**config.mk**
```make
export PLATFORM = asap7
export DESIGN_NAME = gc_led_display
export DESIGN_NICKNAME = d
export VERILOG_FILES = /design/src/rtl/gc_led_pkg.sv /design/src/rtl/gc_led_display_button_debounce.sv /design/src/rtl/gc_led_display.sv
export SDC_FILE = /design/constraint.sdc
export NUM_CORES = 1
export LEC_CHECK = 0
export BUFFER_PORTS_ARGS = -buffer_cell BUFx2_ASAP7_75t_R
export CAP_MARGIN = 5
export CORE_AREA = 0.8 0.8 15.9 16.1
export CORNER = BC
export DETAILED_ROUTE_END_ITERATION = 8
export DIE_AREA = 0 0 16.7 16.9
export HOLD_SLACK_MARGIN = 10.0
export SYNTH_ARGS = -nofsm -noshare
export SYNTH_HDL_FRONTEND = slang
export SYNTH_HIERARCHICAL = 1
export SYNTH_MINIMUM_KEEP_SIZE = 0
export SYNTH_SLANG_ARGS = --single-unit
```
**constraint.sdc**
```tcl
# times in ps, capacitances in fF
create_clock -name clk -period 300 [get_ports clk]
set_input_delay 15 -clock clk [delete_from_list [all_inputs] [get_ports clk]]
set_output_delay 15 -clock clk [all_outputs]
set_load 2 [all_outputs]
```
**src/rtl/gc_led_pkg.sv**
```systemverilog
// gc_led_display shared types and constants.
// GC_LED_PEAK_HOLD_EN adds the PEAK display mode.
package gc_led_pkg;

  typedef enum logic [2:0] {
    MODE_BUTTONS = 3'd0,
    MODE_JOY     = 3'd1,
    MODE_CSTICK  = 3'd2,
    MODE_TRIG    = 3'd3,
    MODE_PEAK    = 3'd4
  } mode_e;

  localparam int BTN_A       = 0;
  localparam int BTN_B       = 1;
  localparam int BTN_X       = 2;
  localparam int BTN_Y       = 3;
  localparam int BTN_START   = 4;
  localparam int BTN_L       = 5;
  localparam int BTN_R       = 6;
  localparam int BTN_Z       = 7;
  localparam int BTN_D_UP    = 8;
  localparam int BTN_D_DOWN  = 9;
  localparam int BTN_D_RIGHT = 10;
  localparam int BTN_D_LEFT  = 11;

`ifdef GC_LED_PEAK_HOLD_EN
  localparam int NUM_MODES = 5;
`else
  localparam int NUM_MODES = 4;
`endif

  localparam mode_e MODE_LAST = mode_e'(3'(NUM_MODES - 1));

  function automatic int unsigned centre(input int unsigned fw);
    return 32'd1 << (fw - 1);
  endfunction

endpackage

```
**src/rtl/gc_led_display_button_debounce.sv**
```systemverilog
// Mode push-button: 2-FF sync, stable-count debounce,
// one-cycle pulse on each debounced press.
module button_debounce #(
  parameter int DEBOUNCE_CYCLES = 1000000
) (
  input  logic clk,
  input  logic reset,
  input  logic i_btn,
  output logic o_adv
);

  localparam int CW = $clog2(DEBOUNCE_CYCLES);
  localparam logic [CW-1:0] LAST = CW'(DEBOUNCE_CYCLES - 1);

  logic [1:0]    r_sync;
  logic          r_deb;
  logic          r_deb_d;
  logic [CW-1:0] r_cnt;

  always_ff @(posedge clk or negedge reset) begin
    if (!reset) begin
      r_sync  <= '0;
      r_deb   <= 1'b0;
      r_deb_d <= 1'b0;
      r_cnt   <= '0;
    end else begin
      r_sync  <= {r_sync[0], i_btn};
      r_deb_d <= r_deb;
      if (r_sync[1] == r_deb) begin
        r_cnt <= '0;
      end else if (r_cnt == LAST) begin
        r_cnt <= '0;
        r_deb <= ~r_deb;
      end else begin
        r_cnt <= r_cnt + 1'b1;
      end
    end
  end

  assign o_adv = r_deb & ~r_deb_d;

endmodule

```
**src/rtl/gc_led_display.sv**
```systemverilog
// Run-time selectable LED viewer for GameCube controller polls.
// GC_LED_PEAK_HOLD_EN enables trigger peak-hold mode.
module gc_led_display
  import gc_led_pkg::*;
#(
  parameter int FIELD_W         = 8,
  parameter int DEBOUNCE_CYCLES = 1000000,
  parameter int MOVE_THRESH     = 24
) (
  input  logic                 clk,
  input  logic                 reset,
  input  logic [11:0]          buttons,
  input  logic [FIELD_W-1:0]   joy_x,
  input  logic [FIELD_W-1:0]   joy_y,
  input  logic [FIELD_W-1:0]   c_x,
  input  logic [FIELD_W-1:0]   c_y,
  input  logic [FIELD_W-1:0]   l_trig,
  input  logic [FIELD_W-1:0]   r_trig,
  input  logic                 sample_valid,
  input  logic                 mode_btn,
  output logic [2*FIELD_W-1:0] leds,
  output logic [2:0]           mode
);

  localparam int W1 = FIELD_W + 1;
  localparam logic [FIELD_W:0] CTR = W1'(centre(FIELD_W));
  localparam logic [FIELD_W:0] THR = W1'(MOVE_THRESH);

  logic                 w_adv;
  mode_e                r_mode;
  mode_e                w_mode_nxt;
  logic [11:0]          r_btn;
  logic [FIELD_W-1:0]   r_jx, r_jy, r_cx, r_cy;
  logic [FIELD_W-1:0]   r_lt, r_rt;
  logic [2*FIELD_W-1:0] r_leds;
  logic [2*FIELD_W-1:0] w_leds;

  button_debounce #(
    .DEBOUNCE_CYCLES(DEBOUNCE_CYCLES)
  ) u_deb (
    .clk  (clk),
    .reset(reset),
    .i_btn(mode_btn),
    .o_adv(w_adv)
  );

  function automatic logic moved(
    input logic [FIELD_W-1:0] v
  );
    logic [FIELD_W:0] e;
    logic [FIELD_W:0] d;
    e = {1'b0, v};
    d = (e >= CTR) ? e - CTR : CTR - e;
    return d > THR;
  endfunction

  always_comb begin
    w_mode_nxt = r_mode;
    if (w_adv) begin
      w_mode_nxt = (r_mode == MODE_LAST) ?
        MODE_BUTTONS : mode_e'(r_mode + 3'd1);
    end
  end

  always_ff @(posedge clk or negedge reset) begin
    if (!reset) begin
      r_mode <= MODE_BUTTONS;
      r_btn  <= '0;
      r_jx   <= '0;
      r_jy   <= '0;
      r_cx   <= '0;
      r_cy   <= '0;
      r_lt   <= '0;
      r_rt   <= '0;
      r_leds <= '0;
    end else begin
      r_mode <= w_mode_nxt;
      r_leds <= w_leds;
      if (sample_valid) begin
        r_btn <= buttons;
        r_jx  <= joy_x;
        r_jy  <= joy_y;
        r_cx  <= c_x;
        r_cy  <= c_y;
        r_lt  <= l_trig;
        r_rt  <= r_trig;
      end
    end
  end

`ifdef GC_LED_PEAK_HOLD_EN
  logic [FIELD_W-1:0] r_pl, r_pr;
  logic               w_clr;

  // Clear wins over max; a coincident sample seeds the peak.
  always_comb begin
    w_clr = (w_mode_nxt == MODE_PEAK && r_mode != MODE_PEAK) ||
            (sample_valid && buttons[BTN_START] &&
             r_mode == MODE_PEAK);
  end

  always_ff @(posedge clk or negedge reset) begin
    if (!reset) begin
      r_pl <= '0;
      r_pr <= '0;
    end else if (w_clr) begin
      r_pl <= sample_valid ? l_trig : '0;
      r_pr <= sample_valid ? r_trig : '0;
    end else if (sample_valid) begin
      if (l_trig > r_pl) r_pl <= l_trig;
      if (r_trig > r_pr) r_pr <= r_trig;
    end
  end
`endif

  always_comb begin
    w_leds = '0;
    unique case (r_mode)
      MODE_BUTTONS: begin
        w_leds[11:0] = r_btn;
        w_leds[12]   = moved(r_jx);
        w_leds[13]   = moved(r_jy);
        w_leds[14]   = moved(r_cx);
        w_leds[15]   = moved(r_cy);
      end
      MODE_JOY:    w_leds = {r_jy, r_jx};
      MODE_CSTICK: w_leds = {r_cy, r_cx};
      MODE_TRIG:   w_leds = {r_lt, r_rt};
`ifdef GC_LED_PEAK_HOLD_EN
      MODE_PEAK:   w_leds = {r_pl, r_pr};
`endif
      default:     w_leds = '0;
    endcase
  end

  assign leds = r_leds;
  assign mode = r_mode;

endmodule

```
== Yosys cells after proc, flatten, opt, wreduce, memory -nomap -nowiden ==
Index checks and enable logic that the tools add are counted.

* Add/subtract/negate cells: 10
* $lt $le $gt $ge: 8
* Eq/ne operators: 5
* Mux-type cells: 8
* Bitwise operators: 4
* Reduce and logical (&&, ||, !) cells: 2

{| class="wikitable"
|+ Operators with widths
! operator !! count
|-
| $pmux W16 S4 || 1
|-
| $mux W20 || 2
|-
| $gt A9 B5 Y1 const B || 4
|-
| $mux W9 || 4
|-
| $sub A8 B8 Y9 const A || 4
|-
| $sub A8 B8 Y9 const B || 4
|-
| $ge A8 B8 Y1 const B || 4
|-
| $add A20 B1 Y20 const B || 1
|-
| $eq A20 B20 Y1 const B || 1
|-
| $eq A3 B2 Y1 const B || 2
|-
| $add A3 B1 Y3 const B || 1
|-
| $eq A3 B1 Y1 const B || 1
|-
| $logic_not A3 Y1 || 1
|-
| $mux W3 || 1
|-
| $not A1 Y1 || 3
|-
| $reduce_and A2 Y1 || 1
|-
| $and A1 B1 Y1 || 1
|-
| $eq A1 B1 Y1 || 1
|}

* Bits in registers: 103
* Bits of input ports: 64
* Output and inout bits: 19
* Logic and storage cells: 50

== Longest topological paths before layout ==
Gate-level depths: netlist (run 1).

* Depth in word-level cells: 4
* Mapped depth: 6
* Gate-level depth less buffers: 4

== Modules after synthesis ==
Netlist (run 1), hierarchy kept.

{| class="wikitable"
|+ Modules (own cells, without submodules)
! module !! instances !! cells an instance !! area an instance (µm²) !! sequential area each (µm²)
|-
| gc_led_display || 1 || 338 || 53.698 || 29.947
|-
| button_debounce || 1 || 117 || 17.715 || 9.098
|}

== Worst setup path after synthesis (run 1) ==
No wires, ideal clock.

* Path kind: reg2reg
* Start point: register u_deb.r_cnt[0]
* End point: register u_deb.r_cnt[17]
* Setup time: 14.9 ps
* Arrival time: 178.9 ps
* Data required time: 285.1 ps
* Path slack: 106.2 ps
* Stages on the path, launching flop included: 7
* Buffers on the path: 2
* Period minus slack after synthesis: 193.8 ps
* Cell sequence: DFFASRHQNx1 -> OR5x1 -> BUFx6f -> OR3x1 -> BUFx6f -> OAI21x1 -> AND4x2

* Word-level cells in the longest chain between the ends: 3
* Elaborated cells between the ends (all ways): 4
* Classes of those cells: add/sub (1); eq/ne (1); mux (2)

{| class="wikitable"
|+ Ends and longest elaborated chain
! element !! line !! RTL
|-
| from (decl) || gc_led_display_button_debounce.sv:18 || <nowiki>logic [CW-1:0] r_cnt;</nowiki>
|-
| from (signal assigned) || gc_led_display_button_debounce.sv:35 || <nowiki>r_cnt <= r_cnt + 1'b1;</nowiki>
|-
| $add A20 B1 Y20 / $eq A20 B20 Y1 (equally long branches) || gc_led_display_button_debounce.sv:35, gc_led_display_button_debounce.sv:31 ||
|-
| $mux W20 * || gc_led_display_button_debounce.sv:31 || <nowiki>end else if (r_cnt == LAST) begin</nowiki>
|-
| $mux W20 * || gc_led_display_button_debounce.sv:29 || <nowiki>if (r_sync[1] == r_deb) begin</nowiki>
|}

Mark *: on every way between the ends. The rest lies on a longest branch, timed or not.
A chain may end at the register's enable or synchronous reset.

== Worst setup path after layout (run 1) ==
* Start point: register u_deb.r_cnt[0]
* End point: register u_deb.r_cnt[18]

The elaborated chain is that of the path after synthesis.

==> results of run 1 <==
-- cell usage in the layout (no fill, tap or decap) --
master | netlist | final
AND2x2 | 16 | 16
AND2x4 | 1 | 1
AND3x1 | 18 | 18
AND4x1 | 3 | 3
AND4x2 | 5 | 5
AND5x1 | 2 | 2
AO21x1 | 67 | 67
AO21x2 | 10 | 10
AO32x1 | 3 | 3
AO32x2 | 1 | 1
AOI21x1 | 4 | 4
BUFx12 | 0 | 1
BUFx2 | 16 | 312
BUFx3 | 2 | 4
BUFx4 | 0 | 9
BUFx6f | 7 | 2
BUFx8 | 0 | 3
DFFASRHQNx1 | 103 | 103
INVx1 | 39 | 39
INVx3 | 3 | 3
INVx5 | 0 | 1
NAND2x1 | 17 | 17
NAND2x2 | 1 | 1
NOR2x1 | 52 | 52
OA211x2 | 4 | 4
OA21x2 | 4 | 4
OAI21x1 | 9 | 9
OAI22x1 | 24 | 24
OR2x2 | 8 | 8
OR3x1 | 18 | 18
OR4x1 | 6 | 6
OR4x2 | 2 | 2
OR5x1 | 1 | 1
TIEHIx1 | 2 | 103
XNOR2x2 | 4 | 4
XOR2x2 | 2 | 2
-- worst max-delay path by stage --
stage | endpoint | from | depth (start not counted) | slack (ps)
floorplan | u_deb/r_cnt[17] | u_deb/r_cnt[0] | 6 | 106
global placement | u_deb/r_cnt[19] | u_deb/r_cnt[0] | 4 | 81
detailed placement | u_deb/r_cnt[18] | u_deb/r_cnt[0] | 4 | 76
CTS | u_deb/r_cnt[18] | u_deb/r_cnt[0] | 4 | 73
global route | u_deb/r_cnt[17] | u_deb/r_cnt[0] | 4 | 66
finish | u_deb/r_cnt[18] | u_deb/r_cnt[0] | 4 | 71
-- final cells by class --
class | count | area [um^2]
Inverter | 42 | 1.92
Clock inverter | 1 | 0.102
Clock buffer | 15 | 1.82
Tap cell | 112 | 3.27
Sequential cell | 103 | 39.0
Timing Repair Buffer | 316 | 23.2
Multi-Input combinational cell | 282 | 27.9
Tie cell | 103 | 4.51
Fill cell | 1126 | 126
-- where the power goes --
group          leakage, uW  switching (uW)  internal [uW]
Sequential          0.0116            36.2            420
Combinational       0.0327            95.0            133
Clock              0.00154             166            150
-- flip-flops by register name, summed over array words and instances (netlist names) --
signal and flops:
u_deb/r_deb_d 1, u_deb/r_cnt 20, r_lt 8, r_cy 8, leds 16, mode 3, u_deb/r_deb 1, u_deb/r_sync 2
r_rt 8, r_jx 8, r_jy 8, r_cx 8, r_btn 12
-- cells by family after synthesis --
family                 Yosys count  share of synthesized area [%]
AND/OR/NAND/NOR                150                           19.1
flip-flops                     103                           54.7
other                            2                          0.122
XOR/XNOR                         6                           1.35
AO/OA/AOI/OAI                  126                           18.6
buffers and inverters           68                           6.17
-- worst max-delay path, delay by kind of cell, from the launching register on --
kind            cells  cell delay (ps)
simple gates        3              137
flops               1               56
compound gates      1               19
-- per-layer routing --
layer,routed length [um],GRT usage [%]
M2,584,14.6
M4,109,2.22
M7,0,0
M6,0,0
M5,32,1.39
M3,867,14.8
-- through the flow --
step | total power (uW) | cells | utilization [%] | hold WS [ps]
finish | 1000 | 974 | 44.7 | 11.2
detailed placement | 619 | 730 | 36.5 | 16.2
floorplan | 569 | 556 | - | -1.90
global route | 1040 | 974 | 44.7 | 10.1
global placement | 617 | 730 | 36.5 | 16.2
CTS | 983 | 896 | 42.2 | -24.2
-- repair_timing --
action / 4_1_cts / 5_1_grt
setup buffers: 0 / 0
hold buffers: 150 / 78
gates resized for setup: 0 / 0
endpoints found under the hold margin: 80 / 47
==> results.toml, run 1 <==
[status]
outcome = "complete, no violations"

[worst_hold_path]
hp-start = "sample_valid"
hold_path.class = "in2reg"
min_to = "r_jy[7]"
hold_depth = 3

[placed_design]
pre_cts_ws_ps = 76.2
hpwlAfterDp_um = 1080
portBuffers = 82
place_congestion = 0.515
post_dp_cell_area_um2 = 83.2

[clocking]
path_clk_slew_ps = 21
insertion_delay_ps = 49
cts_tree = "done"
cts.sinks = 103
cts_buffers = 9
htree_num_levels = 3
clock_path_buffers = 2
cts-root-buf = "BUFx4"

[global_route]
grt_start_max_net_pins = 85
grt_overflow_total = 0
grt_first_pass_wirelength_um = 2500
grt_pass1_vias = 5283
track_usage_pct = 6.80

[yosys]
syn_area_um2 = 71.4
synth.avg_cell_area_um2 = 0.157
yosysSeqAreaShare_pct = 54.7
synthCells = 455
synthTopCellsByCount = "DFFASRHQNx1, AO21x1, NOR2x1"
async_reset_ff_share_pct = 100
synth_top_cell_area_share_pct = 54.7
yosys.area.top_type = "DFFASRHQNx1"
synth.most_common_cell = "DFFASRHQNx1"
yosysWarnings = 33
ys_ff_latch = 103
synth-main-ff-cell = "DFFASRHQNx1"
ys_top_cells_by_area = "DFFASRHQNx1, AO21x1, NOR2x1, OAI22x1, INVx1"
synth.distinct_cells = 33

[setup_path]
crit_arrival_ps = 264
r2r_setup_slack_ps = 71
end_kind = "register"
critPathSlowestCell = "OR5x1"
slowest_delay_ps = 56
worstReg2RegEnd = "u_deb/r_cnt[18]"
cp.required_ps = 335
cp_max_fo = 11
critical_path_class = "reg2reg"
r2r_cells = 4
r2r-start = "u_deb/r_cnt[0]"
cp_cell_sequence = "OR5x1 > OR3x1 > OAI21x1 > AND4x2"
worst_setup_path_start_kind = "register"

[sta]
relSlewSlack_pct = 60.2
fin_crit_ps = 229
setup_ws_ps = 71.1
finalHoldViolCount = 0
setup_tns_ps = 0
finalCritPeriodShare_pct = 76.3
finalClockSkew_ps = 3.29
rsz0062_at_grt = "false"
setup_viol = 0
fmax_mhz = 4370
drv_slew = 0
timing_worst_slew_pin_value_ps = 127

[floorplanning]
die-area_um2 = 282
initial_utilization_pct = 31.3
die_w_um = 16.7
pin_count = 83
die_h_um = 16.9
rows = 56
design.core.area_um2 = 228

[final_layout]
drive_gt1_share_pct = 45.6
antenna_cells = 0
nets = 921
post-route-cell-area_um2 = 102
area_delta_synth_final_pct = 42.5

[routing]
dr.pass1.iters = 4
routed_wl_um = 1590
viasPerCell = 5.86
drtIter0Drc = 136
vias = 5709
drtAntennaViolNets = 0
wire_per_inst_um = 1.64
remaining_drc_errors = 0

[flow_run]
cap_violations = 0

[power_and_ir_drop]
peakVddDrop_uv = 3490
p_per_area_mw_per_mm2 = 9830
cellLeakagePower_uw = 0.0459
(Power assumes the default switching activity.)
==> run 2, diff against run 1 <==
Clock period 300 ps to 185 ps, I/O delays scaled along.
==> results.toml, run 2 (synthesis results as in run 1) <==
[routing]
wire_per_inst_um = 1.60
drtAntennaViolNets = 0
wl_m2_um = 615
remaining_drc_errors = 0
viasPerCell = 5.73
drtIter0Drc = 149
m4_wirelength_um = 99
routed_wl_um = 1640
vias = 5863
dr.pass1.iters = 3
routed-wl-m3_um = 882

[placed_design]
hpwlAfterDp_um = 1120
pre_cts_ws_ps = -1.99
place_congestion = 0.547
post_dp_cell_area_um2 = 85.9
portBuffers = 82

[global_route]
grt_start_max_net_pins = 49
busiest_layer = "M3"
grt_overflow_total = 0
use_m4_pct = 2.09
track_usage_pct = 6.98
grt_pass1_vias = 5454
grt_first_pass_wirelength_um = 2550
grtUsagem2_pct = 15.1
m3_usage_pct = 15.3

[final_layout]
antenna_cells = 0
mostFrequentLayoutCells = "BUFx2, DFFASRHQNx1, TIEHIx1, AO21x1, NOR2x1"
final.fill_count = 1147
area_delta_synth_final_pct = 48.0
nets = 971
drive_gt1_share_pct = 48.7
largest_register_ff_count = 20
top_register = "u_deb/r_cnt"
multi_input_area_um2 = 27.9
layout_commonest_cell = "BUFx2"
post-route-cell-area_um2 = 106
final_util_pct = 46.4
ff_latch_area_um2 = 39.0

[power_and_ir_drop]
peakVddDrop_uv = 4070
power_uw = 1560
p_per_area_mw_per_mm2 = 14800
cellLeakagePower_uw = 0.0510

[status]
violations = "negative setup slack"
outcome = "finished, violations left"

[sta]
finalClockSkew_ps = 3.43
worst_hold_slack_ps = 15.4
finalHoldViolCount = 0
fin_crit_ps = 187
drv_slew = 0
finalCritPeriodShare_pct = 101
rsz0062_at_grt = "true"
relSlewSlack_pct = 70.5
setup_viol = 4
fmax_mhz = 5330
setup_ws_ps = -2.44
timing_worst_slew_pin_value_ps = 94.5

[clocking]
cts_buffers = 9
cts-root-buf = "BUFx4"
cts.sinks = 103
path_clk_slew_ps = 21
clock_path_buffers = 2
insertion_delay_ps = 50
htree_num_levels = 3
cts_tree = "done"

[setup_path]
critical_path_class = "reg2reg"
end_kind = "register"
worst_setup_path_start_kind = "register"
cp_max_fo = 7
crit_arrival_ps = 224
cp.required_ps = 222

[flow_run]
cap_violations = 0

[floorplanning]
die-area_um2 = 282
die_h_um = 16.9
rows = 56
initial_utilization_pct = 31.3
die_w_um = 16.7
design.core.area_um2 = 228
pin_count = 83

[worst_hold_path]
hold_path.class = "in2reg"
[run 2: cell types whose count changed in the layout (fill, tap and decap cells not counted)]
| cell | change |
|---|---|
| INVx3 | +3 |
| OR5x2 | +1 |
| BUFx12 | -1 |
| OR5x1 | -1 |
| BUFx8 | -2 |
| BUFx2 | +20 |
| BUFx6f | +3 |
| BUFx3 | +28 |
| INVx5 | -1 |
[run 2: area by class of cell]
type	instances	share of cell area (%)
Sequential cell	103	36.9
Multi-Input combinational cell	282	26.4
Timing Repair Buffer	366	26.0
Tie cell	103	4.26
Tap cell	112	3.09
Inverter	42	1.82
Clock buffer	13	1.24
Clock inverter	3	0.207
[run 2: worst paths after layout]
path,slack (ps),from,cells past startpoint,end
max,-2,u_deb/r_cnt[3],5,u_deb/r_cnt[16]
min,15,mode_btn,6,u_deb/r_sync[0]
max reg2reg,-2,u_deb/r_cnt[3],5,u_deb/r_cnt[16]
min reg2reg,31,u_deb/r_sync[0],1,u_deb/r_sync[1]
max in group asynchronous,130,reset,6,r_jx[6]
min in group asynchronous,21,reset,6,leds[6]
[run 2: power by group]
| part | internal (uW) | switching [uW] |
|---|---|---|
| Sequential | 681 | 57.7 |
| Combinational | 226 | 159 |
| Clock | 170 | 271 |
| Total | 1080 | 488 |
[run 2: worst max-delay path, cell delays in order (launching register included)]
cell and delay [ps]:
DFFASRHQNx1 44, OR5x2 49, OR3x1 28, BUFx6f 16, OAI21x1 9, AND4x2 26
[run 2: per-stage QoR]
stage / setup TNS, ps / instances
2_1_floorplan: -31.9 / 556
3_3_place_gp: 0 / 758
3_5_place_dp: -4.71 / 758
4_1_cts: -12.2 / 933
5_1_grt: -19.7 / 1024
6_report: -7.24 / 1024
[run 2: timing repair]
action | 4_1_cts | 5_1_grt
setup buffers | 2 | 1
hold buffers | 157 | 89
hold endpoints to repair | 119 | 63
gates resized for setup | 0 | 1
gates cloned | 0 | 1
setup endpoints to repair | 4 | 7
pin swaps | 4 | 1
[run 2: metal layers]
metal	vias to the layer above	share of wire [%]
M7	-	0
M2	3200	38
M6	0	0
M1	2338	-
M5	0	2.3
M4	53	6.1
M3	272	54
==> run 3, diff against run 2 <==
Settings changed: CTS_BUF_LIST from default to BUFx8_ASAP7_75t_R, GPL_ROUTABILITY_DRIVEN from default to 0.
==> results.toml, run 3 (synthesis results as in run 1) <==
[worst_hold_path]
hold_depth = 5
min_to = "u_deb/r_sync[0]"
hold_path.class = "in2reg"
hp-start = "mode_btn"

[routing]
routed_wl_um = 1580
viasPerCell = 5.82
dr.pass1.iters = 3
remaining_drc_errors = 0
drtAntennaViolNets = 0
wire_per_inst_um = 1.64
vias = 5586
drtIter0Drc = 140

[floorplanning]
initial_utilization_pct = 31.3
pin_count = 83
die-area_um2 = 282
die_h_um = 16.9
design.core.area_um2 = 228
die_w_um = 16.7
rows = 56

[power_and_ir_drop]
intPower_uw = 1140
sw_frac_of_total_pct = 30.0
peakVddDrop_uv = 6960
power_frac_seq_pct = 45.4
power_frac_clock_pct = 33.0
cellLeakagePower_uw = 0.0487
power_uw = 1640
p_per_area_mw_per_mm2 = 16100
switchingPower_uw = 491
pwr-share-comb_pct = 21.6

[global_route]
grt_overflow_total = 0
use_m4_pct = 2.09
grt_first_pass_wirelength_um = 2550
busiest_layer = "M3"
grt_start_max_net_pins = 49
track_usage_pct = 6.97
grt_pass1_vias = 5442
grtUsagem2_pct = 15.0
m3_usage_pct = 15.3

[final_layout]
mostFrequentLayoutCells = "BUFx2, DFFASRHQNx1, TIEHIx1, AO21x1, NOR2x1"
layout_commonest_cell = "BUFx2"
top_register = "u_deb/r_cnt"
largest_register_ff_count = 20
final_cells = 959
area_delta_synth_final_pct = 42.1
post-route-cell-area_um2 = 102
drive_gt1_share_pct = 44.4
antenna_cells = 0
nets = 906

[setup_path]
slowest_delay_ps = 49
critical_path_class = "reg2reg"
worstReg2RegEnd = "u_deb/r_cnt[16]"
critPathSlowestCell = "OR5x2"
worst_setup_path_start_kind = "register"
r2r-start = "u_deb/r_cnt[3]"
end_kind = "register"
cp_max_fo = 7
r2r_setup_slack_ps = -0.9
cp_cell_sequence = "OR5x2 > OR3x1 > BUFx6f > OAI21x1 > AND4x2"
crit_arrival_ps = 215
cp.required_ps = 214
r2r_cells = 5

[clocking]
cts_tree = "done"
cts-root-buf = "BUFx8"
cts_buffers = 9
cts.sinks = 103
path_clk_slew_ps = 15
insertion_delay_ps = 43
clock_path_buffers = 2
htree_num_levels = 3

[sta]
worst_hold_slack_ps = 11.4
relSlewSlack_pct = 70.4
setup_ws_ps = -0.916
setup_viol = 4
timing_worst_slew_pin_value_ps = 94.6
rsz0062_at_grt = "true"
finalCritPeriodShare_pct = 100
fmax_mhz = 5380
fin_crit_ps = 186
drv_slew = 0
finalClockSkew_ps = 3.14
finalHoldViolCount = 0

[status]
violations = "negative setup slack"
outcome = "finished, violations left"

[placed_design]
portBuffers = 82
hpwlAfterDp_um = 1120
post_dp_cell_area_um2 = 85.9
dp_cells = 758

[flow_run]
cap_violations = 0
-- run 3: routing by layer --
metal  part of all wire, %  vias to the layer above  wire [um]
M1                       -                     2208          -
M2                      38                     3062        594
M3                      54                      265        851
M4                     6.5                       51        102
M5                     1.8                        0         28
M6                       0                        0          0
M7                       0                        -          0
-- run 3: worst max-delay path: cells and delay by family (launching register included) --
kind / cells / cell delay, ps
and+or+nand+nor: 3 / 103
DFF: 1 / 43
AOI/OAI and AO/OA: 1 / 9
buffers and inverters: 1 / 16
-- run 3: per-stage QoR --
step | worst slack (ps) | setup TNS, ps | util (%)
after detailed placement | -1.99 | -4.71 | 37.7
after global routing | -4.19 | -13.9 | 44.6
final | -0.916 | -1.86 | 44.6
after global placement | 0.0617 | 0 | 37.7
after CTS | -3.08 | -10.7 | 43.7
after floorplan | -6.53 | -31.9 | -
-- run 3: what timing repair did --
action                                  CTS  global route
pin swaps                                 4             1
endpoints found under the hold margin    82            95
hold buffers                            157            24
endpoints found under the setup margin    4             6
gates cloned                              0             1
setup buffers                             2             1
gates resized for setup                   0             1
-- run 3: layout make-up --
class | count | area (um^2)
tie cells | 103 | 4.51
clock inverters | 6 | 0.350
multi-input cells | 282 | 27.9
well taps | 112 | 3.27
flip-flops and latches | 103 | 39.0
fillers | 1161 | 126
repair buffers | 301 | 22.8
inverters | 42 | 1.92
clock buffers | 10 | 1.75
-- run 3: worst max path at each step --
| stage | startpoint | endpoint | slack, ps | cells after the start |
|---|---|---|---|---|
| detailed placement | u_deb/r_cnt[3] | u_deb/r_cnt[17] | -2 | 5 |
| CTS | u_deb/r_cnt[0] | u_deb/r_cnt[16] | -3 | 5 |
| finish | u_deb/r_cnt[3] | u_deb/r_cnt[16] | -0.9 | 5 |
| floorplan | u_deb/r_cnt[1] | u_deb/r_cnt[17] | -7 | 6 |
| global placement | u_deb/r_cnt[3] | u_deb/r_cnt[17] | 0.06 | 5 |
| global route | u_deb/r_cnt[3] | u_deb/r_cnt[18] | -4 | 5 |
-- run 3: power groups by stage --
stage / Combinational (uW) / Sequential (uW) / Clock [uW]
floorplan: 172 / 750 / 0
global placement: 250 / 757 / 0
detailed placement: 251 / 758 / 0
CTS: 340 / 744 / 547
global route: 372 / 747 / 569
finish: 353 / 743 / 539
